--- config.mk ---
export PLATFORM = ihp-sg13g2
export DESIGN_NAME = trigger_delay_burst
export DESIGN_NICKNAME = d
export VERILOG_FILES = /design/src/rtl/trigger_delay_burst.sv
export SDC_FILE = /design/constraint.sdc
export NUM_CORES = 1
export LEC_CHECK = 0
export ABC_AREA = 0
export ABC_CLOCK_PERIOD_IN_PS = 1700
export BUFFER_PORTS_ARGS = -buffer_cell sg13g2_buf_2
export CAP_MARGIN = 30
export CORE_MARGIN = 20
export CORE_UTILIZATION = 50
export DETAILED_ROUTE_END_ITERATION = 6
export PLACE_DENSITY = 0.79
export SLEW_MARGIN = 20
export SYNTH_ARGS = -nofsm -noshare
export SYNTH_HDL_FRONTEND = slang
export SYNTH_SLANG_ARGS = --single-unit
--- constraint.sdc ---
create_clock -name clk -period 1.7 [get_ports clk]
set_input_delay 0.17 -clock clk [delete_from_list [all_inputs] [get_ports clk]]
set_output_delay 0.17 -clock clk [all_outputs]
set_load 0.03 [all_outputs]
--- src/rtl/trigger_delay_burst.sv ---
// Delayed trigger burst generator: counts synchronised target_clk ticks, then emits COUNT pulses of WIDTH/GAP ticks.
// Optional abort input when TRIG_ABORT_EN is defined.
module trigger_delay_burst #(
  parameter int unsigned CNT_W       = 32,
  parameter int unsigned WIDTH_W     = 16,
  parameter int unsigned PULSES_W    = 8,
  parameter int unsigned SYNC_STAGES = 2
) (
  input  logic                clk,
  input  logic                rst,
  input  logic                trigger,
  input  logic                target_clk,
  input  logic [CNT_W-1:0]    delay,
  input  logic [WIDTH_W-1:0]  width,
  input  logic [WIDTH_W-1:0]  gap,
  input  logic [PULSES_W-1:0] count,
  input  logic                set_config,
`ifdef TRIG_ABORT_EN
  input  logic                abort,
`endif
  output logic                delayed_trigger,
  output logic                busy,
  output logic                done
);

  typedef enum logic [2:0] {S_IDLE, S_WAIT, S_ACTIVE, S_GAP, S_FINISHED} state_t;

  state_t state, state_nx;

  logic [SYNC_STAGES-1:0] sync_q;
  logic                   sync_prev_q;
  logic                   tick_q;

  logic [CNT_W-1:0]    cfg_delay, delay_s, delay_s_nx, elapsed, elapsed_nx;
  logic [WIDTH_W-1:0]  cfg_width, width_s, width_s_nx, hi, hi_nx;
  logic [WIDTH_W-1:0]  cfg_gap, gap_s, gap_s_nx, lo, lo_nx;
  logic [PULSES_W-1:0] cfg_count, count_s, count_s_nx, pulses, pulses_nx;
  logic                out_nx, busy_nx, done_nx;

  // Target clock synchroniser and rising-edge detect into a registered one-clk tick
  always_ff @(posedge clk or negedge rst) begin
    if (!rst) begin
      sync_q      <= '0;
      sync_prev_q <= 1'b0;
      tick_q      <= 1'b0;
    end else begin
      sync_q      <= {sync_q[SYNC_STAGES-2:0], target_clk};
      sync_prev_q <= sync_q[SYNC_STAGES-1];
      tick_q      <= sync_q[SYNC_STAGES-1] & ~sync_prev_q;
    end
  end

  // Configuration registers, loadable in any state
  always_ff @(posedge clk or negedge rst) begin
    if (!rst) begin
      cfg_delay <= '0;
      cfg_width <= '0;
      cfg_gap   <= '0;
      cfg_count <= '0;
    end else if (set_config) begin
      cfg_delay <= delay;
      cfg_width <= width;
      cfg_gap   <= gap;
      cfg_count <= count;
    end
  end

  // State, snapshot, counters and registered outputs
  always_ff @(posedge clk or negedge rst) begin
    if (!rst) begin
      state           <= S_IDLE;
      delay_s         <= '0;
      width_s         <= '0;
      gap_s           <= '0;
      count_s         <= '0;
      elapsed         <= '0;
      hi              <= '0;
      lo              <= '0;
      pulses          <= '0;
      delayed_trigger <= 1'b0;
      busy            <= 1'b0;
      done            <= 1'b0;
    end else begin
      state           <= state_nx;
      delay_s         <= delay_s_nx;
      width_s         <= width_s_nx;
      gap_s           <= gap_s_nx;
      count_s         <= count_s_nx;
      elapsed         <= elapsed_nx;
      hi              <= hi_nx;
      lo              <= lo_nx;
      pulses          <= pulses_nx;
      delayed_trigger <= out_nx;
      busy            <= busy_nx;
      done            <= done_nx;
    end
  end

  // Next-state and output logic; all counting is gated by tick_q
  always_comb begin
    state_nx   = state;
    delay_s_nx = delay_s;
    width_s_nx = width_s;
    gap_s_nx   = gap_s;
    count_s_nx = count_s;
    elapsed_nx = elapsed;
    hi_nx      = hi;
    lo_nx      = lo;
    pulses_nx  = pulses;
    out_nx     = delayed_trigger;

    case (state)
      S_IDLE: begin
        out_nx = 1'b0;
        if (trigger) begin
          delay_s_nx = cfg_delay;
          width_s_nx = (cfg_width == '0) ? WIDTH_W'(1) : cfg_width;
          gap_s_nx   = cfg_gap;
          count_s_nx = (cfg_count == '0) ? PULSES_W'(1) : cfg_count;
          elapsed_nx = '0;
          hi_nx      = '0;
          lo_nx      = '0;
          pulses_nx  = '0;
          state_nx   = S_WAIT;
        end
      end
      S_WAIT: begin
        if (tick_q) begin
          if (elapsed == delay_s) begin
            state_nx = S_ACTIVE;
            out_nx   = 1'b1;
            hi_nx    = WIDTH_W'(1);
          end else begin
            elapsed_nx = elapsed + CNT_W'(1);
          end
        end
      end
      S_ACTIVE: begin
        if (tick_q) begin
          if (hi != width_s) begin
            hi_nx = hi + WIDTH_W'(1);
          end else if (pulses + PULSES_W'(1) == count_s) begin
            state_nx = S_FINISHED;
            out_nx   = 1'b0;
          end else if (gap_s == '0) begin
            // Zero gap: consecutive pulses merge into one long high
            hi_nx     = WIDTH_W'(1);
            pulses_nx = pulses + PULSES_W'(1);
          end else begin
            state_nx  = S_GAP;
            out_nx    = 1'b0;
            lo_nx     = WIDTH_W'(1);
            pulses_nx = pulses + PULSES_W'(1);
          end
        end
      end
      S_GAP: begin
        if (tick_q) begin
          if (lo == gap_s) begin
            state_nx = S_ACTIVE;
            out_nx   = 1'b1;
            hi_nx    = WIDTH_W'(1);
          end else begin
            lo_nx = lo + WIDTH_W'(1);
          end
        end
      end
      S_FINISHED: begin
        out_nx = 1'b0;
        if (!trigger) state_nx = S_IDLE;
      end
      default: begin
        state_nx = S_IDLE;
        out_nx   = 1'b0;
      end
    endcase

`ifdef TRIG_ABORT_EN
    if (abort && (state != S_IDLE)) begin
      state_nx = S_FINISHED;
      out_nx   = 1'b0;
    end
`endif

    busy_nx = (state_nx != S_IDLE);
    done_nx = (state_nx == S_FINISHED) && (state != S_FINISHED);
  end

endmodule

--- ihp-sg13g2_excerpts/config.mk ---
# From ihp-sg13g2/config.mk (excerpt)
# A value set with ?= is a default, which the design's own settings replace.
export DONT_USE_CELLS += \
sg13g2_lgcp_1 \
sg13g2_sighold \
sg13g2_slgcp_1 \
sg13g2_dfrbp_2
export MIN_ROUTING_LAYER    ?= Metal2
export MAX_ROUTING_LAYER    ?= Metal5
--- ihp-sg13g2_excerpts/tech.lef ---
# From ihp-sg13g2/lef/sg13g2_tech.lef (excerpt)
LAYER Metal2
  TYPE ROUTING ;
  DIRECTION VERTICAL ;
  PITCH 0.48 ;
  WIDTH 0.20 ;
END Metal2
LAYER Metal3
  TYPE ROUTING ;
  DIRECTION HORIZONTAL ;
  PITCH 0.42 ;
  WIDTH 0.20 ;
END Metal3
LAYER Metal4
  TYPE ROUTING ;
  DIRECTION VERTICAL ;
  PITCH 0.48 ;
  WIDTH 0.20 ;
END Metal4
LAYER Metal5
  TYPE ROUTING ;
  DIRECTION HORIZONTAL ;
  PITCH 0.42 ;
  WIDTH 0.20 ;
END Metal5
# From ihp-sg13g2/lef/sg13g2_stdcell.lef (excerpt)
SITE CoreSite
  CLASS CORE ;
  SIZE 0.48 BY 3.78 ;
END CoreSite
--- ihp-sg13g2_excerpts/setRC.tcl ---
# From ihp-sg13g2/setRC.tcl (excerpt)
# Resistance in kohm and capacitance in pF, per um of wire. Final timing uses extracted values instead.
set_layer_rc -layer Metal2 -resistance 2.53519E-03 -capacitance 1.69121E-04
set_layer_rc -layer Metal3 -resistance 1.54329E-03 -capacitance 1.82832E-04
set_layer_rc -layer Metal4 -resistance 6.31424E-04 -capacitance 1.66454E-04
set_layer_rc -layer Metal5 -resistance 6.84051E-04 -capacitance 8.57431E-05
set_wire_rc -signal -resistance 2.07259E-03 -capacitance 1.73072E-04
set_wire_rc -clock -resistance 2.48603E-03 -capacitance 1.44812E-04
--- ihp-sg13g2_excerpts/cells.lib ---
/* Excerpt of the cell library that the flow read, with its values unchanged. It holds, for a
   selection of cell families, the type with the most total area after synthesis (run 1). Some cells
   of the worst setup path after synthesis (run 1) are included. Delay tables are given for some
   arcs of that path. Other cells, attributes and tables are omitted. */
/* ihp-sg13g2/lib/sg13g2_stdcell_typ_1p20V_25C.lib */
library (sg13g2_stdcell_typ_1p20V_25C) {
  delay_model : table_lookup;
  capacitive_load_unit (1,pf);
  leakage_power_unit : "1pW";
  time_unit : "1ns";
  voltage_unit : "1V";
  input_threshold_pct_fall : 50;
  input_threshold_pct_rise : 50;
  nom_temperature : 25;
  nom_voltage : 1.2;
  output_threshold_pct_fall : 50;
  output_threshold_pct_rise : 50;
  slew_lower_threshold_pct_fall : 20;
  slew_lower_threshold_pct_rise : 20;
  slew_upper_threshold_pct_fall : 80;
  slew_upper_threshold_pct_rise : 80;
  operating_conditions (sg13g2_stdcell_typ_1p20V_25C) {
    process : 1;
    temperature : 25;
    voltage : 1.2;
  }
  lu_table_template (TIMING_DELAY_7x7ds1) {
    variable_1 : input_net_transition;
    variable_2 : total_output_net_capacitance;
  }
  cell (sg13g2_a21oi_2) {
    area : 14.5152;
    pin (Y) {
      direction : "output";
      function : "!((A1*A2)+B1)";
      max_capacitance : 0.6;
      timing () {
        related_pin : "A2";
        timing_sense : negative_unate;
        timing_type : combinational;
        cell_fall (TIMING_DELAY_7x7ds1) {
          index_1 ("0.0186, 0.0966, 0.174, 0.3294, 0.6408, 1.263, 2.5074");
          index_2 ("0.001, 0.0468, 0.078, 0.1296, 0.216, 0.36, 0.6");
          values ( \
            "0.0407251, 0.137925, 0.202065, 0.307787, 0.48467, 0.778815, 1.269", \
            "0.0687005, 0.175312, 0.239961, 0.345859, 0.522582, 0.817359, 1.30722", \
            "0.0866366, 0.20758, 0.274904, 0.381935, 0.558917, 0.853367, 1.34405", \
            "0.11129, 0.26087, 0.336004, 0.449969, 0.630277, 0.925324, 1.41572", \
            "0.144108, 0.344108, 0.436008, 0.566609, 0.763178, 1.06845, 1.56157", \
            "0.187736, 0.467709, 0.587161, 0.751876, 0.984449, 1.32542, 1.84446", \
            "0.247789, 0.635837, 0.80511, 1.02643, 1.32488, 1.7403, 2.3329" \
          );
        }
      }
    }
    pin (A1) {
      direction : "input";
      capacitance : 0.00581304;
      rise_capacitance : 0.00575811;
      fall_capacitance : 0.00586796;
    }
    pin (A2) {
      direction : "input";
      capacitance : 0.00608028;
      rise_capacitance : 0.00617136;
      fall_capacitance : 0.0059892;
    }
    pin (B1) {
      direction : "input";
      capacitance : 0.00564011;
      rise_capacitance : 0.00578165;
      fall_capacitance : 0.00549856;
    }
  }
  cell (sg13g2_buf_2) {
    area : 9.072;
    pin (X) {
      direction : "output";
      function : "A";
      max_capacitance : 0.6;
      timing () {
        related_pin : "A";
        timing_sense : positive_unate;
        timing_type : combinational;
        cell_rise (TIMING_DELAY_7x7ds1) {
          index_1 ("0.0186, 0.0966, 0.174, 0.3294, 0.6408, 1.263, 2.5074");
          index_2 ("0.001, 0.0468, 0.078, 0.1296, 0.216, 0.36, 0.6");
          values ( \
            "0.0560683, 0.126202, 0.169967, 0.241918, 0.362315, 0.562233, 0.895548", \
            "0.0935084, 0.164723, 0.20844, 0.280341, 0.400506, 0.601202, 0.934418", \
            "0.117733, 0.190429, 0.234213, 0.306203, 0.42641, 0.626761, 0.960431", \
            "0.152792, 0.229717, 0.272788, 0.344359, 0.46425, 0.664215, 0.997503", \
            "0.200937, 0.287749, 0.330368, 0.401223, 0.520785, 0.719891, 1.05289", \
            "0.26609, 0.368462, 0.411913, 0.48229, 0.601108, 0.800279, 1.13212", \
            "0.354724, 0.48041, 0.528316, 0.600564, 0.719995, 0.917843, 1.24889" \
          );
        }
      }
    }
    pin (A) {
      direction : "input";
      capacitance : 0.00261926;
      rise_capacitance : 0.002663;
      fall_capacitance : 0.00257552;
    }
  }
  cell (sg13g2_dfrbpq_1) {
    area : 48.9888;
    cell_leakage_power : 510.516;
    pin (Q) {
      direction : "output";
      function : "IQ";
      max_capacitance : 0.3;
    }
    pin (CLK) {
      direction : "input";
      capacitance : 0.00276968;
      rise_capacitance : 0.00296935;
      fall_capacitance : 0.00253673;
    }
    pin (D) {
      direction : "input";
      capacitance : 0.00141962;
      rise_capacitance : 0.00140953;
      fall_capacitance : 0.00142972;
    }
    pin (RESET_B) {
      direction : "input";
      capacitance : 0.00508666;
      rise_capacitance : 0.00509659;
      fall_capacitance : 0.00507838;
    }
    ff (IQ,IQN) {
      clear : "RESET_B'";
      clocked_on : "CLK";
      next_state : "D";
    }
  }
  cell (sg13g2_mux2_1) {
    area : 18.144;
    cell_leakage_power : 246.339;
    pin (X) {
      direction : "output";
      function : "(!S*A0)+(S*A1)";
      max_capacitance : 0.3;
    }
    pin (A0) {
      direction : "input";
      capacitance : 0.00278055;
      rise_capacitance : 0.00282301;
      fall_capacitance : 0.00273808;
    }
    pin (A1) {
      direction : "input";
      capacitance : 0.00288461;
      rise_capacitance : 0.0029269;
      fall_capacitance : 0.00284232;
    }
    pin (S) {
      direction : "input";
      capacitance : 0.00505031;
      rise_capacitance : 0.00509659;
      fall_capacitance : 0.00500403;
    }
  }
  cell (sg13g2_nand2_1) {
    area : 7.2576;
    cell_leakage_power : 81.2456;
    pin (Y) {
      direction : "output";
      function : "!(A*B)";
      max_capacitance : 0.3;
    }
    pin (A) {
      direction : "input";
      capacitance : 0.00288593;
      rise_capacitance : 0.00292764;
      fall_capacitance : 0.00284422;
    }
    pin (B) {
      direction : "input";
      capacitance : 0.00297812;
      rise_capacitance : 0.00309603;
      fall_capacitance : 0.0028602;
    }
  }
  cell (sg13g2_o21ai_1) {
    area : 9.072;
    cell_leakage_power : 126.64;
    pin (Y) {
      direction : "output";
      function : "!((A1+A2)*B1)";
      max_capacitance : 0.3;
    }
    pin (A1) {
      direction : "input";
      capacitance : 0.00337155;
      rise_capacitance : 0.00346418;
      fall_capacitance : 0.00327892;
    }
    pin (A2) {
      direction : "input";
      capacitance : 0.0033406;
      rise_capacitance : 0.00352754;
      fall_capacitance : 0.00315366;
    }
    pin (B1) {
      direction : "input";
      capacitance : 0.00320963;
      rise_capacitance : 0.00329962;
      fall_capacitance : 0.00311964;
    }
  }
  cell (sg13g2_xnor2_1) {
    area : 14.5152;
    cell_leakage_power : 194.767;
    pin (Y) {
      direction : "output";
      function : "!(A^B)";
      max_capacitance : 0.3;
    }
    pin (A) {
      direction : "input";
      capacitance : 0.00562179;
      rise_capacitance : 0.00565498;
      fall_capacitance : 0.0055886;
    }
    pin (B) {
      direction : "input";
      capacitance : 0.00508831;
      rise_capacitance : 0.00510961;
      fall_capacitance : 0.00506701;
    }
  }
}
### Cells and area after synthesis (run 1), for the excerpt's cell types

Instances and area
* dfrbpq_1: number 226, total area 11071.5 µm²
* mux2_1: number 154, total area 2794.2 µm²
* xnor2_1: number 55, total area 798.3 µm²
* o21ai_1: number 55, total area 499.0 µm²
* nand2_1: number 63, total area 457.2 µm²
* buf_2: number 46, total area 417.3 µm²
* a21oi_2: number 8, total area 116.1 µm²
* types not in the excerpt (29): number 422, total area 4440.8 µm²
* total: number 1029, total area 20594.4 µm²

### Slew, load and delay along the worst setup path after synthesis (run 1)

OpenSTA, ideal clock, no wires.

* path kind: reg2reg
* clock arrival at the launching flip-flop: 0.0000 ns

Arc by arc
* dfrbpq_1: arc CLK->Q, edges rise->rise, input slew 0.0000 ns, output load 0.0173 pF, arc delay 0.1948 ns
* buf_16: arc A->X, edges rise->rise, input slew 0.0798 ns, output load 0.0230 pF, arc delay 0.0900 ns
* and4_1: arc C->X, edges rise->rise, input slew 0.0226 ns, output load 0.0087 pF, arc delay 0.1658 ns
* buf_8: arc A->X, edges rise->rise, input slew 0.0606 ns, output load 0.0174 pF, arc delay 0.0827 ns
* xnor2_1: arc B->Y, edges rise->rise, input slew 0.0242 ns, output load 0.0031 pF, arc delay 0.0767 ns
* nand3b_1: arc C->Y, edges rise->fall, input slew 0.0601 ns, output load 0.0030 pF, arc delay 0.0859 ns
* a221oi_1: arc A1->Y, edges fall->rise, input slew 0.0612 ns, output load 0.0027 pF, arc delay 0.1372 ns
* buf_2: arc A->X, edges rise->rise, input slew 0.1041 ns, output load 0.0179 pF, arc delay 0.1222 ns
* a21o_2: arc A2->X, edges rise->rise, input slew 0.0506 ns, output load 0.0087 pF, arc delay 0.1171 ns
* buf_8: arc A->X, edges rise->rise, input slew 0.0365 ns, output load 0.0180 pF, arc delay 0.0712 ns
* a21oi_2: arc A2->Y, edges rise->fall, input slew 0.0234 ns, output load 0.0197 pF, arc delay 0.0824 ns
* buf_8: arc A->X, edges fall->fall, input slew 0.0783 ns, output load 0.0441 pF, arc delay 0.1068 ns
* a22oi_1: arc B2->Y, edges fall->rise, input slew 0.0337 ns, output load 0.0014 pF, arc delay 0.0567 ns

* arrival time: 1.3897 ns
* data required time: 1.5724 ns
* setup slack: 0.1827 ns

==> results of run 1 <==
## final cells by class
cell class              instances  area share
clock buffers                  42     0.07436
inverters                      28    0.006631
multi-input cells             681      0.3596
flip-flops and latches        226      0.4817
repair buffers                204     0.07775
## stage by stage
step / total power [uW] / hold slack, ns
2_1_floorplan: 11010 / 0.1836
3_3_place_gp: 11530 / 0.1927
3_5_place_dp: 11620 / 0.1856
4_1_cts: 16390 / 0.04003
5_1_grt: 16890 / 0.03048
6_report: 16320 / 0.06886
## placed cells by master (no fill, tap or decap), types with 14 or more instances in the layout
master | Yosys | final
a21oi_1 | 23 | 23
a22oi_1 | 23 | 23
and2_1 | 30 | 29
buf_1 | 26 | 96
buf_16 | 3 | 33
buf_2 | 46 | 98
buf_8 | 11 | 15
dfrbpq_1 | 226 | 226
inv_1 | 28 | 28
mux2_1 | 154 | 154
nand2_1 | 63 | 63
nand3_1 | 45 | 45
nand4_1 | 35 | 35
nor2_1 | 43 | 43
nor3_1 | 25 | 24
nor4_1 | 14 | 14
o21ai_1 | 55 | 55
xnor2_1 | 55 | 55
xor2_1 | 24 | 24
## final timing paths
path	from	end	slack, ns
setup / recovery	pulses[2]	hi[9]	0.11
hold / removal	delay[4]	cfg_delay[4]	0.07
setup reg to reg	pulses[2]	hi[9]	0.11
hold reg to reg	sync_q[0]	sync_q[1]	0.19
max in group asynchronous	rst	count_s[5]	1.03
min in group asynchronous	rst	cfg_delay[10]	0.12
## flip-flops by register name, indices dropped and copies added (netlist names)
signal / count
state: 3
busy: 1
elapsed: 32
width_s: 16
done: 1
hi: 16
tick_q: 1
delay_s: 32
sync_q: 2
cfg_delay: 32
cfg_count: 8
lo: 16
pulses: 8
delayed_trigger: 1
gap_s: 16
cfg_gap: 16
sync_prev_q: 1
count_s: 8
cfg_width: 16
## power groups by stage
| stage | combinational [uW] | sequential (uW) | clock [uW] |
|---|---|---|---|
| floorplan | 1710 | 9300 | 0 |
| CTS | 2020 | 9580 | 4790 |
| finish | 2020 | 9550 | 4750 |
| detailed placement | 2000 | 9630 | 0 |
| global placement | 1930 | 9600 | 0 |
| global route | 2210 | 9690 | 4990 |
## synthesized netlist by cell type (9+ instances only)
cell	n	area share
buf_1	26	0.0092
nor4_1	14	0.0074
a22oi_1	23	0.012
o21ai_1	55	0.024
buf_8	11	0.013
mux2_1	154	0.14
nand2b_1	10	0.0044
nand4_1	35	0.019
xor2_1	24	0.017
nand3_1	45	0.020
a21oi_1	23	0.010
xnor2_1	55	0.039
buf_2	46	0.020
and4_1	9	0.0063
nor3_1	25	0.011
dfrbpq_1	226	0.54
and2_1	30	0.013
nor2b_1	13	0.0057
nor2_1	43	0.015
nand2_1	63	0.022
inv_1	28	0.0074
## layer usage
layer	up-vias	routed length [um]
Metal1	4071	-
Metal2	3529	18480
Metal3	180	13960
Metal4	2	991
Metal5	-	0
## kinds of logic (layout without fill, tap and decap cells)
| logic type | Yosys count | count (layout) |
|---|---|---|
| flops | 226 | 226 |
| xor+xnor | 79 | 79 |
| simple gates | 325 | 325 |
| compound gates | 123 | 123 |
| mux | 154 | 154 |
| buf+inv | 122 | 274 |
## what timing repair did
item                                    4_1_cts  5_1_grt
endpoints found under the setup margin        0       28
resized for setup                             0        5
hold endpoints to repair                      1        0
setup buffers                                 0        1
hold buffers                                  1        0
## critical path, cell delays in order (launching register included)
cell and delay (ns):
dfrbpq_1 0.23, and4_1 0.25, nand3_1 0.18, o21ai_1 0.27, a21o_2 0.22, a21oi_2 0.10
buf_1 0.13, a22oi_1 0.08
==> flow_metrics.env, run 1 <==
export IMPL_path_max_fanout=5
export IMPL_internal_power_uw=13240
export IMPL_dr_pass1_iters=4
export IMPL_place_congestion=0.4981
export IMPL_multi_input_area_mm2=0.008265
export IMPL_dpl_cell_area_mm2=0.02123
export IMPL_cts_htree_levels=3
export IMPL_gr_usage_metal4=0.002222
export IMPL_antenna_found_initial=0
export IMPL_worstMarginPinSlew_ns=0.3254
export IMPL_drv_fanout=0
export IMPL_drv_slew=0
export IMPL_wire_per_inst_um=28.31
export IMPL_io_buffers=79
export IMPL_slew_headroom=0.8702
export IMPL_drt_antenna_violating_nets=0
export IMPL_power_combinational_fraction=0.124
export IMPL_via_per_inst=6.589
export IMPL_path_class="reg -> reg"
export IMPL_peakVddDrop_mv=9.732
export IMPL_use_metal2=0.1922
export IMPL_finalSetupViolations=0
export IMPL_grt_pass1_vias=8046
export IMPL_worstPathArrival_ns=1.75
export IMPL_final_hold_viol_count=0
export IMPL_grt_pass1_wl_mm=52.83
export IMPL_synth_main_ff_cell="dfrbpq_1"
export IMPL_finalCoreUtilization=0.5773
export IMPL_drt_total_wl_mm=33.44
export IMPL_dp_cells=1137
export IMPL_required_ns=1.86
export IMPL_hp_class="in -> reg"
export IMPL_gr_usage_all_layers=0.07488
export IMPL_synth_cells=1029
export IMPL_switching_share=0.1889
export IMPL_dr_first_iter_drc_count=368
export IMPL_ys_seq_area_frac=0.5376
export IMPL_power_frac_seq=0.585
export IMPL_drv_cap=0
export IMPL_timing_final_crit_period_ns=1.593
export IMPL_seqCellArea_mm2=0.01107
export IMPL_stdcell_count=1181
export IMPL_final_area_mm2=0.02298
export IMPL_num_vias=7782
export IMPL_power_density_mw_per_mm2=710.0
export IMPL_clock_fmax_mhz=627.9
export IMPL_taps=0
export IMPL_clock_latency_ns=0.29
export IMPL_antennaDiodeCount=0
export IMPL_reg2reg_depth=7
export IMPL_end_kind="flip-flop"
export IMPL_critPathLaunchType="flip-flop"
export IMPL_cts_tree="built"
export IMPL_die_area_mm2=0.05903
export IMPL_period_share=0.9368
export IMPL_syn_area_mm2=0.02060
export IMPL_cts_root_buffer="buf_8"
export IMPL_syn_nets=1106
export IMPL_synth_comb_area_leader="simple AND/OR/NAND/NOR gates"
export IMPL_leakagePower_uw=1.225
export IMPL_cts_buffer_depth=3
export IMPL_synth_xor_area_frac=0.05568
export IMPL_clkSinkCount=226
export IMPL_worstHoldPathCells=2
export IMPL_drive_gt1_frac=0.1456
export IMPL_avgSynthCellArea_um2=20.01
export IMPL_ios=80
export IMPL_power_share_clock=0.291
export IMPL_cts_made_buffers=38
export IMPL_synth_compound_area_frac=0.06128
export IMPL_yosys_area_share_simple=0.1481
export IMPL_status="finished clean"
export IMPL_dp_slack_ns=0.08036
export IMPL_yosysWarnings=1
export IMPL_skew_ns=0.008156
export IMPL_die_h_um=243.0
export IMPL_core_area_mm2=0.03982
export IMPL_synthDistinctLibCells=36
export IMPL_top_usage_layer="Metal2"
export IMPL_synthMuxAreaShare=0.1357
export IMPL_area_growth_synth_to_final_pct=11.60
export IMPL_fill_cells=1948
export IMPL_dp_hpwl_mm=25.66
export IMPL_rsz0062_at_grt="false"
export IMPL_path_clk_slew_ns=0.02
export IMPL_fp_dieW_um=243.0
export IMPL_fin_ws_ns=0.1074
export IMPL_nets=1256
export IMPL_fp_row_count=52
export IMPL_gr_total_overflow=0
export IMPL_p_switching_uw=3082
export IMPL_synth_ff_latch_count=226
export IMPL_use_metal3=0.1138
export IMPL_initial_utilization=0.5173
export IMPL_setup_tns_ns=0
export IMPL_grt_max_degree=9
export IMPL_drc=0
(Power assumes the default switching activity.)
==> run 2: changes to the inputs <==
--- a/config.mk
+++ b/config.mk
@@ -7,7 +7,7 @@
 export LEC_CHECK = 0
 export ABC_AREA = 0
 export ABC_CLOCK_PERIOD_IN_PS = 1700
-export BUFFER_PORTS_ARGS = -buffer_cell sg13g2_buf_2
+export BUFFER_PORTS_ARGS = -buffer_cell sg13g2_buf_1
 export CAP_MARGIN = 30
 export CORE_MARGIN = 20
 export CORE_UTILIZATION = 50
==> flow_metrics.env, run 2 (synthesis results as in run 1) <==
export IMPL_initial_utilization=0.5173
export IMPL_path_max_fanout=7
export IMPL_ios=80
export IMPL_layout_common_cells="dfrbpq_1 (224), buf_1 (181), mux2_1 (154)"
export IMPL_wl_metal3_mm=14.10
export IMPL_slew_headroom=0.8775
export IMPL_core_area_mm2=0.03982
export IMPL_cts_tree="built"
export IMPL_drt_antenna_violating_nets=0
export IMPL_timing_final_crit_period_ns=1.602
export IMPL_grt_pass1_wl_mm=54.00
export IMPL_clock_latency_ns=0.29
export IMPL_path_class="reg -> reg"
export IMPL_r2r_start="pulses[2]"
export IMPL_place_congestion=0.4960
export IMPL_worstMarginPinSlew_ns=0.3071
export IMPL_dp_hpwl_mm=25.84
export IMPL_p_switching_uw=3111
export IMPL_switching_share=0.1903
export IMPL_finalSetupViolations=0
export IMPL_cts_buffer_depth=3
export IMPL_drv_fanout=0
export IMPL_via_per_inst=6.593
export IMPL_wl_metal4_mm=1.163
export IMPL_drv_slew=0
export IMPL_period_share=0.9425
export IMPL_antenna_found_initial=0
export IMPL_internal_power_uw=13240
export IMPL_clock_fmax_mhz=624.1
export IMPL_dr_first_iter_drc_count=479
export IMPL_dr_pass1_iters=4
export IMPL_grt_max_degree=9
export IMPL_end_kind="flip-flop"
export IMPL_power_uw=16350
export IMPL_dp_slack_ns=0.04335
export IMPL_critPathLaunchType="flip-flop"
export IMPL_wire_per_inst_um=28.78
export IMPL_skew_ns=0.009761
export IMPL_num_vias=7832
export IMPL_die_h_um=243.0
export IMPL_reg2reg_to="hi[10]"
export IMPL_area_growth_synth_to_final_pct=11.33
export IMPL_cts_made_buffers=38
export IMPL_nets=1263
export IMPL_min_to="cfg_delay[12]"
export IMPL_final_hold_viol_count=0
export IMPL_leakagePower_uw=1.226
export IMPL_reg2reg_depth=9
export IMPL_required_ns=1.86
export IMPL_path_clk_slew_ns=0.02
export IMPL_power_density_mw_per_mm2=713.0
export IMPL_status="finished clean"
export IMPL_io_buffers=79
export IMPL_hp_class="in -> reg"
export IMPL_fp_row_count=52
export IMPL_worstHoldPathCells=2
export IMPL_wl_metal2_mm=18.93
export IMPL_antennaDiodeCount=0
export IMPL_cts_htree_levels=3
export IMPL_taps=0
export IMPL_gr_usage_all_layers=0.07686
export IMPL_worstPathArrival_ns=1.76
export IMPL_reg_largest_list="cfg_delay: 32 flops, delay_s: 32 flops, elapsed: 32 flops"
export IMPL_cts_root_buffer="buf_8"
export IMPL_fp_dieW_um=243.0
export IMPL_grt_pass1_vias=8094
export IMPL_power_combinational_fraction=0.124
export IMPL_drv_cap=0
export IMPL_setup_tns_ns=0
export IMPL_holdCritStartpoint="delay[12]"
export IMPL_layout_commonest_cell="dfrbpq_1"
export IMPL_clkSinkCount=226
export IMPL_fin_ws_ns=0.09780
export IMPL_drive_gt1_frac=0.08165
export IMPL_drc=0
export IMPL_drt_total_wl_mm=34.20
export IMPL_rsz0062_at_grt="false"
export IMPL_power_frac_seq=0.586
export IMPL_gr_total_overflow=0
export IMPL_r2r_slack_ns=0.1
export IMPL_peakVddDrop_mv=9.256
export IMPL_power_share_clock=0.291
export IMPL_die_area_mm2=0.05903
==> run 2: cell types whose count changed in the layout (fill, tap and decap cells not counted) <==
cell / change
and4_1: -1
dfrbpq_1: -2
dfrbpq_2: +2
buf_1: +85
buf_2: -80
buf_8: +2
and4_2: +1
==> run 2: area by class of cell <==
cell class | count | area [um^2]
Fill cell | 1948 | 16890
Sequential cell | 226 | 11080
Multi-Input combinational cell | 681 | 8266
Timing Repair Buffer | 211 | 1725
Clock buffer | 42 | 1709
Inverter | 28 | 152.4
==> run 2: worst max-delay path, cell delays in order, from the launching register on <==
cell and delay [ns]:
dfrbpq_1 0.25, and4_2 0.25, xnor2_1 0.10, nand3b_1 0.10
a221oi_1 0.16, buf_2 0.13, a21o_2 0.15, a21oi_2 0.09
buf_2 0.15, o21ai_1 0.10
==> run 2: worst max path at each step <==
stage,startpoint,endpoint,slack [ns],cells after the start
6_report,pulses[2],hi[10],0.1,9
3_3_place_gp,pulses[2],hi[10],0.11,9
4_1_cts,pulses[2],lo[8],0.04,9
2_1_floorplan,pulses[2],hi[12],0.18,12
3_5_place_dp,pulses[2],lo[8],0.04,9
5_1_grt,pulses[2],hi[10],0.001,9
==> run 2: power by group through the flow <==
stage | sequential, uW | combinational (uW) | clock, uW
after floorplan | 9300 | 1710 | 0
after global placement | 9600 | 1930 | 0
after detailed placement | 9630 | 1980 | 0
after CTS | 9590 | 2010 | 4790
after global routing | 9690 | 2220 | 4980
final | 9570 | 2020 | 4750
==> run 2: per-layer routing <==
| layer | part of all wire | vias up | track usage |
|---|---|---|---|
| Metal5 | 0 | - | 0 |
| Metal4 | 0.034 | 0 | 0.004221 |
| Metal3 | 0.41 | 177 | 0.1136 |
| Metal2 | 0.55 | 3570 | 0.1994 |
| Metal1 | - | 4085 | - |
==> run 2: timing repair <==
item                                    CTS  global route
hold endpoints to repair                  1             0
resized for setup                         0             8
hold buffers                              1             0
setup buffers                             0             3
endpoints found under the setup margin    0            25
==> run 2: metrics by stage <==
stage	std cells	util	hold slack (ns)	instance area, um^2
2_1_floorplan	1029	-	0.1836	20600
3_3_place_gp	1142	0.5314	0.1928	21160
3_5_place_dp	1142	0.5314	0.1923	21160
4_1_cts	1185	0.5748	0.03987	22890
5_1_grt	1188	0.5759	0.03725	22930
6_report	1188	0.5759	0.06666	22930
